$ cat src/rtl/box_draw_sched.sv
// Box-draw scheduler: queues cell redraw requests and board sweeps,
// issuing one 64x24 box at a time to the box drawer.
module box_draw_sched #(
    parameter int FIFO_DEPTH = 4,
    parameter int COLS       = 10,
    parameter int ROWS       = 20
) (
    input  logic       CLOCK_50,
    input  logic       resetn,
    input  logic       req_valid,
    input  logic [3:0] req_col,
    input  logic [4:0] req_row,
    input  logic [8:0] req_color,
    output logic       req_ready,
    input  logic       refresh,
    output logic [3:0] rd_col,
    output logic [4:0] rd_row,
    input  logic [8:0] rd_color,
    output logic       draw_start,
    output logic [9:0] draw_x0,
    output logic [8:0] draw_y0,
    output logic [8:0] draw_color,
    input  logic       draw_done,
    output logic       sweep_active,
    output logic       refresh_done,
    output logic       req_err
);

    localparam int AW = $clog2(FIFO_DEPTH);
    localparam logic [3:0] LAST_COL = 4'(COLS - 1);
    localparam logic [4:0] LAST_ROW = 5'(ROWS - 1);
    localparam logic [AW:0] FULL_CNT = (AW + 1)'(FIFO_DEPTH);

    typedef enum logic [1:0] {IDLE, FETCH, ISSUE, WAIT} state_t;

    state_t r_state, w_next;

    logic [17:0]   r_mem [FIFO_DEPTH];
    logic [AW-1:0] r_wp, r_rp;
    logic [AW:0]   r_cnt;

    logic [3:0] r_col;
    logic [4:0] r_row;
    logic       r_pend, r_again, r_active, r_last_sweep, r_is_sweep;
    logic       r_rdone, r_err;
    logic [9:0] r_x0;
    logic [8:0] r_y0, r_color;

    logic        w_in_range, w_accept, w_push, w_pop, w_empty;
    logic        w_sweep_req, w_grant_fifo, w_grant_sweep, w_sweep_start;
    logic        w_done, w_sweep_done, w_last_cell, w_last_done;
    logic [17:0] w_head;

    function automatic logic [8:0] f_y(input logic [4:0] r);
        return {r, 4'b0} + {1'b0, r, 3'b0};
    endfunction

    assign w_in_range = (req_col <= LAST_COL) && (req_row <= LAST_ROW);
    assign req_ready  = (r_cnt != FULL_CNT);
    assign w_accept   = req_valid & req_ready;
    assign w_push     = w_accept & w_in_range;
    assign w_empty    = (r_cnt == '0);
    assign w_head     = r_mem[r_rp];

    // Round-robin: the FIFO wins unless the sweep was passed over last time.
    assign w_sweep_req   = r_pend | r_active;
    assign w_grant_fifo  = (r_state == IDLE) & ~w_empty &
                           (~w_sweep_req | r_last_sweep);
    assign w_grant_sweep = (r_state == IDLE) & w_sweep_req & ~w_grant_fifo;
    assign w_sweep_start = w_grant_sweep & ~r_active;
    assign w_pop         = w_grant_fifo;

    assign w_done       = (r_state == WAIT) & draw_done;
    assign w_sweep_done = w_done & r_is_sweep;
    assign w_last_cell  = (r_col == LAST_COL) && (r_row == LAST_ROW);
    assign w_last_done  = w_sweep_done & w_last_cell;

    assign rd_col       = r_col;
    assign rd_row       = r_row;
    assign draw_start   = (r_state == ISSUE);
    assign draw_x0      = r_x0;
    assign draw_y0      = r_y0;
    assign draw_color   = r_color;
    assign sweep_active = r_active;
    assign refresh_done = r_rdone;
    assign req_err      = r_err;

    always_comb begin
        w_next = r_state;
        unique case (r_state)
            IDLE: begin
                if (w_grant_fifo)
                    w_next = ISSUE;
                else if (w_grant_sweep)
                    w_next = FETCH;
            end
            FETCH: w_next = ISSUE;
            ISSUE: w_next = WAIT;
            WAIT: begin
                if (draw_done)
                    w_next = IDLE;
            end
            default: w_next = IDLE;
        endcase
    end

    always_ff @(posedge CLOCK_50 or negedge resetn) begin
        if (!resetn)
            r_state <= IDLE;
        else
            r_state <= w_next;
    end

    always_ff @(posedge CLOCK_50) begin
        if (w_push)
            r_mem[r_wp] <= {req_col, req_row, req_color};
    end

    always_ff @(posedge CLOCK_50 or negedge resetn) begin
        if (!resetn) begin
            r_wp  <= '0;
            r_rp  <= '0;
            r_cnt <= '0;
            r_err <= 1'b0;
        end else begin
            r_err <= w_accept & ~w_in_range;
            if (w_push)
                r_wp <= r_wp + 1'b1;
            if (w_pop)
                r_rp <= r_rp + 1'b1;
            if (w_push && !w_pop)
                r_cnt <= r_cnt + 1'b1;
            else if (!w_push && w_pop)
                r_cnt <= r_cnt - 1'b1;
        end
    end

    always_ff @(posedge CLOCK_50 or negedge resetn) begin
        if (!resetn) begin
            r_x0         <= '0;
            r_y0         <= '0;
            r_color      <= '0;
            r_is_sweep   <= 1'b0;
            r_last_sweep <= 1'b1;
        end else begin
            if (w_grant_fifo) begin
                r_x0         <= {w_head[17:14], 6'b0};
                r_y0         <= f_y(w_head[13:9]);
                r_color      <= w_head[8:0];
                r_is_sweep   <= 1'b0;
                r_last_sweep <= 1'b0;
            end else if (w_grant_sweep) begin
                r_is_sweep   <= 1'b1;
                r_last_sweep <= 1'b1;
            end
            if (r_state == FETCH) begin
                r_x0    <= {r_col, 6'b0};
                r_y0    <= f_y(r_row);
                r_color <= rd_color;
            end
        end
    end

    // A refresh arriving mid-sweep is remembered and restarts the board.
    always_ff @(posedge CLOCK_50 or negedge resetn) begin
        if (!resetn) begin
            r_col    <= '0;
            r_row    <= '0;
            r_pend   <= 1'b0;
            r_again  <= 1'b0;
            r_active <= 1'b0;
            r_rdone  <= 1'b0;
        end else begin
            r_rdone <= w_last_done;
            if (w_sweep_done) begin
                if (r_col == LAST_COL) begin
                    r_col <= '0;
                    r_row <= (r_row == LAST_ROW) ? '0 : r_row + 1'b1;
                end else begin
                    r_col <= r_col + 1'b1;
                end
            end
            if (w_last_done) begin
                r_active <= 1'b0;
                r_pend   <= r_again | refresh;
                r_again  <= 1'b0;
            end else begin
                if (w_sweep_start) begin
                    r_active <= 1'b1;
                    r_pend   <= 1'b0;
                end else if (refresh && !r_active) begin
                    r_pend <= 1'b1;
                end
                if (refresh && (r_active || w_sweep_start))
                    r_again <= 1'b1;
            end
        end
    end

endmodule

$ cat config.mk
export PLATFORM = asap7
export DESIGN_NAME = box_draw_sched
export DESIGN_NICKNAME = d
export VERILOG_FILES = /design/src/rtl/box_draw_sched.sv
export SDC_FILE = /design/constraint.sdc
export NUM_CORES = 1
export LEC_CHECK = 0
export ABC_AREA = 0
export BUFFER_PORTS_ARGS = -buffer_cell BUFx2_ASAP7_75t_R
export CAP_MARGIN = 25
export CORE_UTILIZATION = 30
export CORNER = TC
export DETAILED_ROUTE_END_ITERATION = 8
export PLACE_DENSITY = 0.58
export SYNTH_ARGS = -nofsm -noshare
export SYNTH_HDL_FRONTEND = slang
export SYNTH_SLANG_ARGS = --single-unit
$ cat constraint.sdc
# times in ps, capacitances in fF
create_clock -name CLOCK_50 -period 430 [get_ports CLOCK_50]
set_input_delay 86 -clock CLOCK_50 [delete_from_list [all_inputs] [get_ports CLOCK_50]]
set_output_delay 86 -clock CLOCK_50 [all_outputs]
set_load 5 [all_outputs]
==> run_results.csv, run 1 <==
group,metric,value,unit
die,fp.dieW,18.7,um
sta,worstMarginPinSlew,201,ps
power,pwr-share-seq,0.351,
die,dieArea,351,um2
power,pwr-share-clk,0.197,
detailed_routing,wl_m4,133,um
detailed_routing,wire_per_inst,1.90,um
sta,fin_skew,5.02,ps
critical_path,cp_cell_sequence,"INVx1 > AND2x2 > BUFx2",
detailed_routing,first_pass_iters,4,
run,drv_cap,0,
power,ir_drop,8050,uV
detailed_routing,ant_nets,0,
synth,synth_seq_area_share,0.448,
synth,synth_ff_type,"DFFHQNx1",
clock_network,cts_buffers,17,
synth,synth_common_cells,"98 x NAND2x1, 72 x DFFHQNx1, 68 x INVx1, 68 x OA21x2, 46 x AO21x1",
clock_network,insertion_delay,83,ps
synth,netlist_area,84.0,um2
detailed_routing,drt_iter0_drc,136,
sta,hold_slack,30.3,ps
run_status,status,"finished, final reports clean",
power,finalPower,2010,uW
synth,synth_seq_cells,116,
grt,grt_max_degree,69,
critical_path,cpMaxStageDelayCell,"DFFASRHQNx1",
sta,fin_crit,369,ps
clock_network,hold_buffers,0,
critical_path,path_class,"reg2out",
power,netSwitchingFraction,0.350,
synth,async_reset_ff_frac,0.379,
clock_network,postCtsSetupBuffers,0,
synth,synth.area.top_cells,"DFFHQNx1 25%, DFFASRHQNx1 20%, NAND2x1 10%",
die,start_util,0.306,
grt,gr-total-overflow,0,
detailed_routing,wl_m3,710,um
final_layout,n_antenna_cell,0,
critical_path,crit_arrival,283,ps
clock_network,cts_resized,0,
final_layout,nets,749,
sta,slew_headroom,0.372,
die,die_y,18.7,um
placed_design,hpwl,1.17,mm
critical_path,ff2ff_path_depth,9,
power,p_int,1310,uW
final_layout,fin_util,0.354,
sta,setup_viol,0,
power,comb_power_share,0.452,
critical_path,end_kind,"primary output",
critical_path,worstPathRequired,344,ps
die,io_pins,74,
power,p_sw,704,uW
clock_network,cts_root_buf,"BUFx4",
grt,grt_pass1_wl,2.54,mm
synth,avgSynthCellArea,0.136,um2
critical_path,crit_fanout,8,
power,p_leak,0.0735,uW
clock_network,clk_pin_slew,14,ps
synth,synth_warnings,1,
sta,worst_slack,61.0,ps
synth,synth_cell_types,37,
worst_hold_path,min_path_type,"in2reg",
grt,grt_pass1_vias,4976,
final_layout,nFillCells,1373,
synth,synth_top_area_frac,0.250,
placed_design,io_buffers,64,
placed_design,dp_slack,79.2,ps
detailed_routing,drt-m2-wl,716,um
sta,slew_violations,0,
final_layout,syn_to_final_growth,15.7,%
synth,synth_largest_area_cell,"DFFHQNx1",
clock_network,cts_tree,"built",
sta,fin_tns_setup,0,ps
synth,yosysMostFrequentCell,"NAND2x1",
sta,period_share,0.858,
power,p_per_area,20700,nW/um2
detailed_routing,wl,1.62,mm
clock_network,cts_num_sinks,116,
critical_path,slowest_delay,94,ps
synth,synth_cells,619,
clock_network,htree_levels,4,
detailed_routing,vias_per_cell,6.48,
sta,fmax,2710,MHz
critical_path,critPathLaunchType,"register",
die,rows,61,
die,coreArea,275,um2
detailed_routing,via_count,5518,
detailed_routing,drc,0,
sta,hold_viol,0,
placed_design,globalplace.congestion,0.541,
sta,rsz0062_at_grt,"no",
final_layout,drive_above_1_share,0.361,
worst_hold_path,worstHoldPathCells,2,
clock_network,cts_buffer_depth,2,
grt,grt.total_usage,0.0584,
[area by class of cell]
class | instances | area (um2) | area share
clock inverter | 6 | 0.408 | 0.00420
clock buffer | 26 | 5.37 | 0.0552
tap | 122 | 3.56 | 0.0366
timing repair buffer | 76 | 5.77 | 0.0594
inverter | 71 | 3.19 | 0.0328
sequential | 116 | 37.7 | 0.387
tie | 53 | 2.32 | 0.0238
multi-input combinational | 381 | 39.0 | 0.401
[sequential cells by signal, summed over array words and instances (netlist names)]
| name | flops |
|---|---|
| rd_col | 4 |
| rd_row | 5 |
| draw_color | 9 |
| req_err | 1 |
| r_state | 2 |
| r_again | 1 |
| r_last_sweep | 1 |
| draw_x0 | 4 |
| r_pend | 1 |
| draw_y0 | 6 |
| r_wp | 2 |
| refresh_done | 1 |
| r_cnt | 3 |
| r_rp | 2 |
| r_is_sweep | 1 |
| sweep_active | 1 |
| r_mem | 72 |
[metrics by stage]
step | std cells | area, um2
after floorplan | 670 | 86.3
after global placement | 819 | 91.5
after detailed placement | 819 | 91.5
after CTS | 851 | 97.3
after global routing | 851 | 97.3
final | 851 | 97.3
[critical path, delay by kind of cell, from the launching register on]
family / cells / cell delay, ps
flip-flops: 1 / 94
buffers and inverters: 2 / 70
AND/OR/NAND/NOR: 1 / 34
[metal layers]
layer  vias to the layer above  global-route usage  part of all wire
M7                           -                   0                 0
M2                        3065               0.142              0.44
M6                           0                   0                 0
M1                        2184                   -                 -
M4                          50              0.0230             0.082
M3                         219               0.103              0.44
M5                           0              0.0215             0.036
[path summary, 6_finish.rpt]
check	slack, ps	end	start
hold / removal	30	r_mem[0][3]	req_color[3]
hold reg to reg	57	r_last_sweep	r_last_sweep
min in group asynchronous	41	draw_color[3]	resetn
setup reg to reg	101	r_cnt[2]	sweep_active
setup / recovery	61	draw_start	r_state[1]
max in group asynchronous	297	r_last_sweep	resetn
[power by group through the flow]
stage	clock, uW	combinational (uW)	sequential [uW]
2_1_floorplan	0	838	688
3_3_place_gp	0	912	716
3_5_place_dp	0	914	715
4_1_cts	402	916	707
5_1_grt	412	960	717
6_report	396	910	706
[cell usage in the layout, fill, tap and decap left out, types with 11 or more instances in the layout]
master       synthesis  layout
DFFHQNx1            72      72
NOR2x1              28      28
BUFx2               34      65
DFFASRHQNx1         44      44
OR3x1               14      14
TIEHIx1              1      44
AND2x2              13      13
OA21x2              68      68
OA211x2             45      45
XNOR2x2             15      15
BUFx10               0      20
BUFx3                9      11
INVx1               68      69
AO21x1              46      46
NAND2x1             98      98
[cell families (layout without fill, tap and decap cells)]
kind of cell / Yosys count / after routing / synth area share
AO/OA/AOI/OAI: 187 / 187 / 0.240
XOR/XNOR: 16 / 16 / 0.0305
flip-flops: 116 / 116 / 0.448
adder cells (fa/ha/maj): 1 / 1 / 0.00243
buffers and inverters: 120 / 179 / 0.0869
other: 2 / 53 / 0.00104
AND/OR/NAND/NOR: 177 / 177 / 0.190
(Power assumes the default switching activity.)
==> inputs of run 2 (changes only) <==
--- a/config.mk
+++ b/config.mk
@@ -8,10 +8,10 @@
 export ABC_AREA = 0
 export BUFFER_PORTS_ARGS = -buffer_cell BUFx2_ASAP7_75t_R
 export CAP_MARGIN = 25
-export CORE_UTILIZATION = 30
+export CORE_UTILIZATION = 43
 export CORNER = TC
 export DETAILED_ROUTE_END_ITERATION = 8
-export PLACE_DENSITY = 0.58
+export PLACE_DENSITY = 0.72
 export SYNTH_ARGS = -nofsm -noshare
 export SYNTH_HDL_FRONTEND = slang
 export SYNTH_SLANG_ARGS = --single-unit
==> run 2 against run 1 <==
Routed wire length decreased by 1.6%. Non-clock buffer count unchanged. Fmax increased by 1.8%. Clock-buffer cell count decreased by 1. Clock skew decreased by 0.23 ps. Sequential share of layout area increased by 0.36 points. Critical path depth unchanged. Clock power decreased by 4%. Largest cell class unchanged.
==> run_results.csv, run 2 (synthesized netlist as in run 1, its figures left out) <==
group,metric,value,unit
run_status,status,"finished, final reports clean",
power,ir_drop,4960,uV
final_layout,layout_commonest_cell,"NAND2x1",
sta,hold_viol,0,
grt,gr-total-overflow,0,
clock_network,cts_buffers,17,
clock_network,postCtsSetupBuffers,0,
grt,grt_pass1_vias,5147,
critical_path,cpLargestDelayFamily,"flip-flops",
detailed_routing,first_pass_iters,4,
final_layout,drive_above_1_share,0.361,
final_layout,fin_util,0.502,
final_layout,nets,749,
die,start_util,0.438,
detailed_routing,wl_m3,776,um
die,fp.dieW,16.0,um
clock_network,cts_tree,"built",
critical_path,path_class,"reg2out",
critical_path,cpMaxStageDelayCell,"DFFASRHQNx1",
grt,grt_pass1_wl,2.57,mm
critical_path,r2r_slack,94,ps
detailed_routing,vias_per_cell,6.78,
die,io_pins,74,
sta,setup_viol,0,
sta,fin_tns_setup,0,ps
detailed_routing,ant_nets,0,
clock_network,insertion_delay,82,ps
detailed_routing,via_count,5630,
sta,fin_crit,363,ps
critical_path,crit_arrival,277,ps
power,p_per_area,20800,nW/um2
critical_path,end_kind,"primary output",
sta,fmax,2760,MHz
final_layout,n_antenna_cell,0,
critical_path,cp_cell_sequence,"INVx1 > AND2x2 > BUFx2",
die,die_y,16.0,um
final_layout,top_register,"r_mem",
final_layout,final_cell_mix,"98 x NAND2x1, 72 x DFFHQNx1, 68 x INVx1, 68 x OA21x2, 67 x BUFx2",
grt,grt_max_degree,69,
sta,period_share,0.843,
critical_path,crit_fanout,8,
sta,fin_skew,4.80,ps
placed_design,io_buffers,64,
sta,rsz0062_at_grt,"no",
placed_design,hpwl,1.12,mm
critical_path,critPathBufInv,2,
sta,slew_headroom,0.488,
sta,worstMarginPinSlew,164,ps
critical_path,regToRegStartpoint,"r_cnt[1]",
detailed_routing,wl_m4,125,um
critical_path,worstPathRequired,344,ps
die,dieArea,255,um2
critical_path,r2r_end,"r_cnt[2]",
clock_network,clk_pin_slew,13,ps
clock_network,htree_levels,4,
critical_path,critPathLaunch,"r_state[1]",
placed_design,globalplace.congestion,0.597,
die,coreArea,192,um2
sta,slew_violations,0,
die,rows,51,
critical_path,slowest_delay,92,ps
power,finalPower,2000,uW
worst_hold_path,min_path_type,"in2async",
detailed_routing,drt_iter0_drc,165,
detailed_routing,wl,1.59,mm
detailed_routing,wire_per_inst,1.92,um
placed_design,placed_cell_area,90.8,um2
power,p_leak,0.0729,uW
detailed_routing,drc,0,
clock_network,cts_buffer_depth,2,
clock_network,cts_root_buf,"BUFx4",
detailed_routing,drt-m2-wl,626,um
clock_network,cts_num_sinks,116,
final_layout,design_area,96.4,um2
final_layout,largest_reg_flops,72,
final_layout,syn_to_final_growth,14.7,%
grt,grt.total_usage,0.0774,
critical_path,critPathLaunchType,"register",
run,drv_cap,0,
critical_path,ff2ff_path_depth,9,
==> run 2: per-layer routing <==
metal / vias to the layer above / part of all wire / global-route usage
M7: - / 0.00063 / 0
M2: 3083 / 0.39 / 0.175
M3: 295 / 0.49 / 0.151
M4: 65 / 0.078 / 0.0225
M5: 2 / 0.040 / 0.0315
M1: 2183 / - / -
M6: 2 / 0 / 0
==> run 2: how the worst max path moves through the flow <==
| stage | slack [ps] | to | cells past startpoint |
|---|---|---|---|
| after floorplan | 111 | r_cnt[2] | 9 |
| after global placement | 85 | r_cnt[2] | 10 |
| after detailed placement | 78 | r_mem[2][11] | 8 |
| after CTS | 64 | draw_start | 3 |
| after global routing | 53 | draw_start | 3 |
| final | 67 | draw_start | 3 |
==> run 2: timing repair <==
action,CTS,global route
hold endpoints to repair,3,0
hold buffers,1,0
gates resized for setup,0,0
==> run 2: area by class of cell <==
cell class                      count  area, um2
Clock buffer                       25       5.03
Clock inverter                      6      0.437
Fill cell                         980       95.5
Inverter                           71       3.19
Multi-Input combinational cell    381       39.0
Sequential cell                   116       37.7
Tap cell                          102       2.97
Tie cell                           53       2.32
Timing Repair Buffer               76       5.76
==> run 2: power breakdown <==
part	internal, uW	total [uW]	switching, uW
Sequential	580	707	127
Combinational	465	916	451
Clock	246	379	134
==> run 2: metrics by stage <==
step / hold WS, ps / instances / worst slack (ps)
floorplan: 53.9 / 670 / 111
global placement: 56.3 / 798 / 85.1
detailed placement: 56.5 / 798 / 77.6
CTS: 16.5 / 830 / 64.2
global route: 13.3 / 830 / 53.2
finish: 17.7 / 830 / 67.5
==> inputs of run 3 (changes only) <==
--- a/config.mk
+++ b/config.mk
@@ -11,7 +11,7 @@
 export CORE_UTILIZATION = 43
 export CORNER = TC
 export DETAILED_ROUTE_END_ITERATION = 8
-export PLACE_DENSITY = 0.72
+export PLACE_DENSITY = 0.75
 export SYNTH_ARGS = -nofsm -noshare
 export SYNTH_HDL_FRONTEND = slang
 export SYNTH_SLANG_ARGS = --single-unit
==> constraint.sdc (replaced) <==
# times in ps, capacitances in fF
create_clock -name CLOCK_50 -period 300 [get_ports CLOCK_50]
set_input_delay 60 -clock CLOCK_50 [delete_from_list [all_inputs] [get_ports CLOCK_50]]
set_output_delay 60 -clock CLOCK_50 [all_outputs]
set_load 5 [all_outputs]
==> run 3 against run 2 <==
Final area increased by 6.6%. Sequential share of layout area decreased by 2.4 points. Register-to-register slack got worse by 86 ps. Global-route usage about the same. Routed wire length about the same.
==> run_results.csv, run 3 (synthesized netlist as in run 1, its figures left out) <==
group,metric,value,unit
power,comb_power_share,0.465,
placed_design,io_buffers,64,
clock_network,cts_buffer_depth,2,
final_layout,final_cell_mix,"97 x NAND2x1, 80 x BUFx2, 72 x DFFHQNx1",
die,fp.dieW,16.0,um
clock_network,cts_num_sinks,116,
sta,period_share,0.971,
die,dieArea,255,um2
worst_hold_path,hold_start,"req_row[4]",
final_layout,nFillCells,945,
critical_path,critPathLaunchType,"register",
detailed_routing,wl_m3,800,um
final_layout,n_antenna_cell,0,
critical_path,worstPathRequired,363,ps
final_layout,top_register,"r_mem",
final_layout,layout_commonest_cell,"NAND2x1",
power,pwr-share-clk,0.211,
grt,grt_max_degree,37,
final_layout,largest_reg_flops,72,
power,p_per_area,29900,nW/um2
final_layout,nets,796,
power,p_int,2010,uW
detailed_routing,drt-m2-wl,614,um
die,rows,51,
final_layout,drive_above_1_share,0.409,
power,pwr-share-seq,0.324,
detailed_routing,wl_m4,125,um
detailed_routing,wl,1.60,mm
grt,grt.total_usage,0.0775,
detailed_routing,via_count,5770,
critical_path,end_kind,"register",
grt,gr-total-overflow,0,
sta,rsz0062_at_grt,"no",
sta,setup_viol,0,
critical_path,crit_fanout,6,
clock_network,cts_root_buf,"BUFx4",
critical_path,critPathBufInv,3,
die,io_pins,74,
sta,fin_tns_setup,0,ps
sta,slew_headroom,0.680,
critical_path,regToRegStartpoint,"r_rp[0]",
critical_path,slowest_delay,74,ps
critical_path,r2r_slack,9,ps
die,coreArea,192,um2
detailed_routing,vias_per_cell,6.57,
clock_network,clk_pin_slew,15,ps
power,ir_drop,7130,uV
critical_path,cpMaxStageDelayCell,"DFFASRHQNx1",
critical_path,path_class,"reg2reg",
placed_design,globalplace.congestion,0.597,
die,start_util,0.438,
detailed_routing,drt_iter0_drc,152,
clock_network,insertion_delay,85,ps
grt,grt_pass1_wl,2.57,mm
worst_hold_path,min_path_type,"in2reg",
run_status,status,"finished, final reports clean",
critical_path,cpLargestDelayFamily,"compound AO/OA/AOI/OAI gates",
critical_path,crit_arrival,354,ps
placed_design,hpwl,1.15,mm
critical_path,cp_cell_sequence,"BUFx6f > BUFx6f > NAND2x1 > OA211x2 > AO21x1 > BUFx3 > NOR2x1 > AO21x1 > AO221x1",
run,drv_cap,0,
sta,fin_crit,291,ps
critical_path,critPathLaunch,"r_rp[0]",
power,netSwitchingFraction,0.347,
sta,fmax,3430,MHz
detailed_routing,drc,0,
detailed_routing,ant_nets,0,
final_layout,fin_util,0.535,
detailed_routing,first_pass_iters,4,
clock_network,cts_tree,"built",
final_layout,syn_to_final_growth,22.2,%
sta,hold_viol,0,
die,die_y,16.0,um
grt,grt_pass1_vias,5332,
sta,fin_skew,5.44,ps
clock_network,htree_levels,4,
sta,slew_violations,0,
clock_network,cts_buffers,17,
power,p_sw,1070,uW
sta,worstMarginPinSlew,102,ps
power,p_leak,0.0824,uW
detailed_routing,wire_per_inst,1.82,um
-- run 3: what timing repair did --
| action | in CTS | in global routing |
|---|---|---|
| gates resized for setup | 1 | 3 |
| setup buffers | 5 | 4 |
| pin swaps | 0 | 0 |
| hold buffers | 1 | 14 |
| setup endpoints to repair | 3 | 5 |
| cloned | 0 | 1 |
| endpoints found under the hold margin | 21 | 42 |
-- run 3: final cells by class --
class                           count  area [um2]  share of cell area
Tie cell                           53        2.32              0.0226
Timing Repair Buffer              123        10.4               0.101
Clock inverter                      8       0.991             0.00965
Multi-Input combinational cell    381        39.2               0.382
Tap cell                          102        2.97              0.0290
Sequential cell                   116        37.7               0.367
Inverter                           71        3.22              0.0314
Clock buffer                       24        5.88              0.0572
-- run 3: per-stage QoR --
step,std cells,power [uW],instance area [um2],hold WS (ps),setup WS (ps)
after floorplan,670,2190,86.5,33.3,0.232
after global placement,821,2380,93.7,55.6,3.55
after detailed placement,821,2400,93.7,56.9,1.37
after CTS,859,3060,101,0.660,5.36
after global routing,878,3170,103,0.484,0.704
final,878,3070,103,4.86,8.68
-- run 3: metal layers --
metal  GRT usage  part of all wire  vias up
M6             0                 0        0
M3         0.155              0.50      329
M7             0                 0        -
M4        0.0272             0.078       64
M2         0.169              0.38     3100
M5        0.0278             0.034        0
M1             -                 -     2277
-- run 3: worst paths after layout --
check / to / depth (start not counted)
min in group asynchronous: draw_color[5] / 2
setup reg to reg: draw_y0[8] / 9
hold reg to reg: r_last_sweep / 1
hold / removal: r_mem[0][13] / 2
setup / recovery: draw_y0[8] / 9
max in group asynchronous: draw_x0[6] / 3
-- run 3: power groups by stage --
stage | Combinational [uW] | Sequential (uW) | Clock, uW
after global placement | 1370 | 1010 | 0
after detailed placement | 1390 | 1010 | 0
final | 1430 | 995 | 650
after floorplan | 1210 | 985 | 0
after CTS | 1410 | 995 | 653
after global routing | 1490 | 1010 | 672
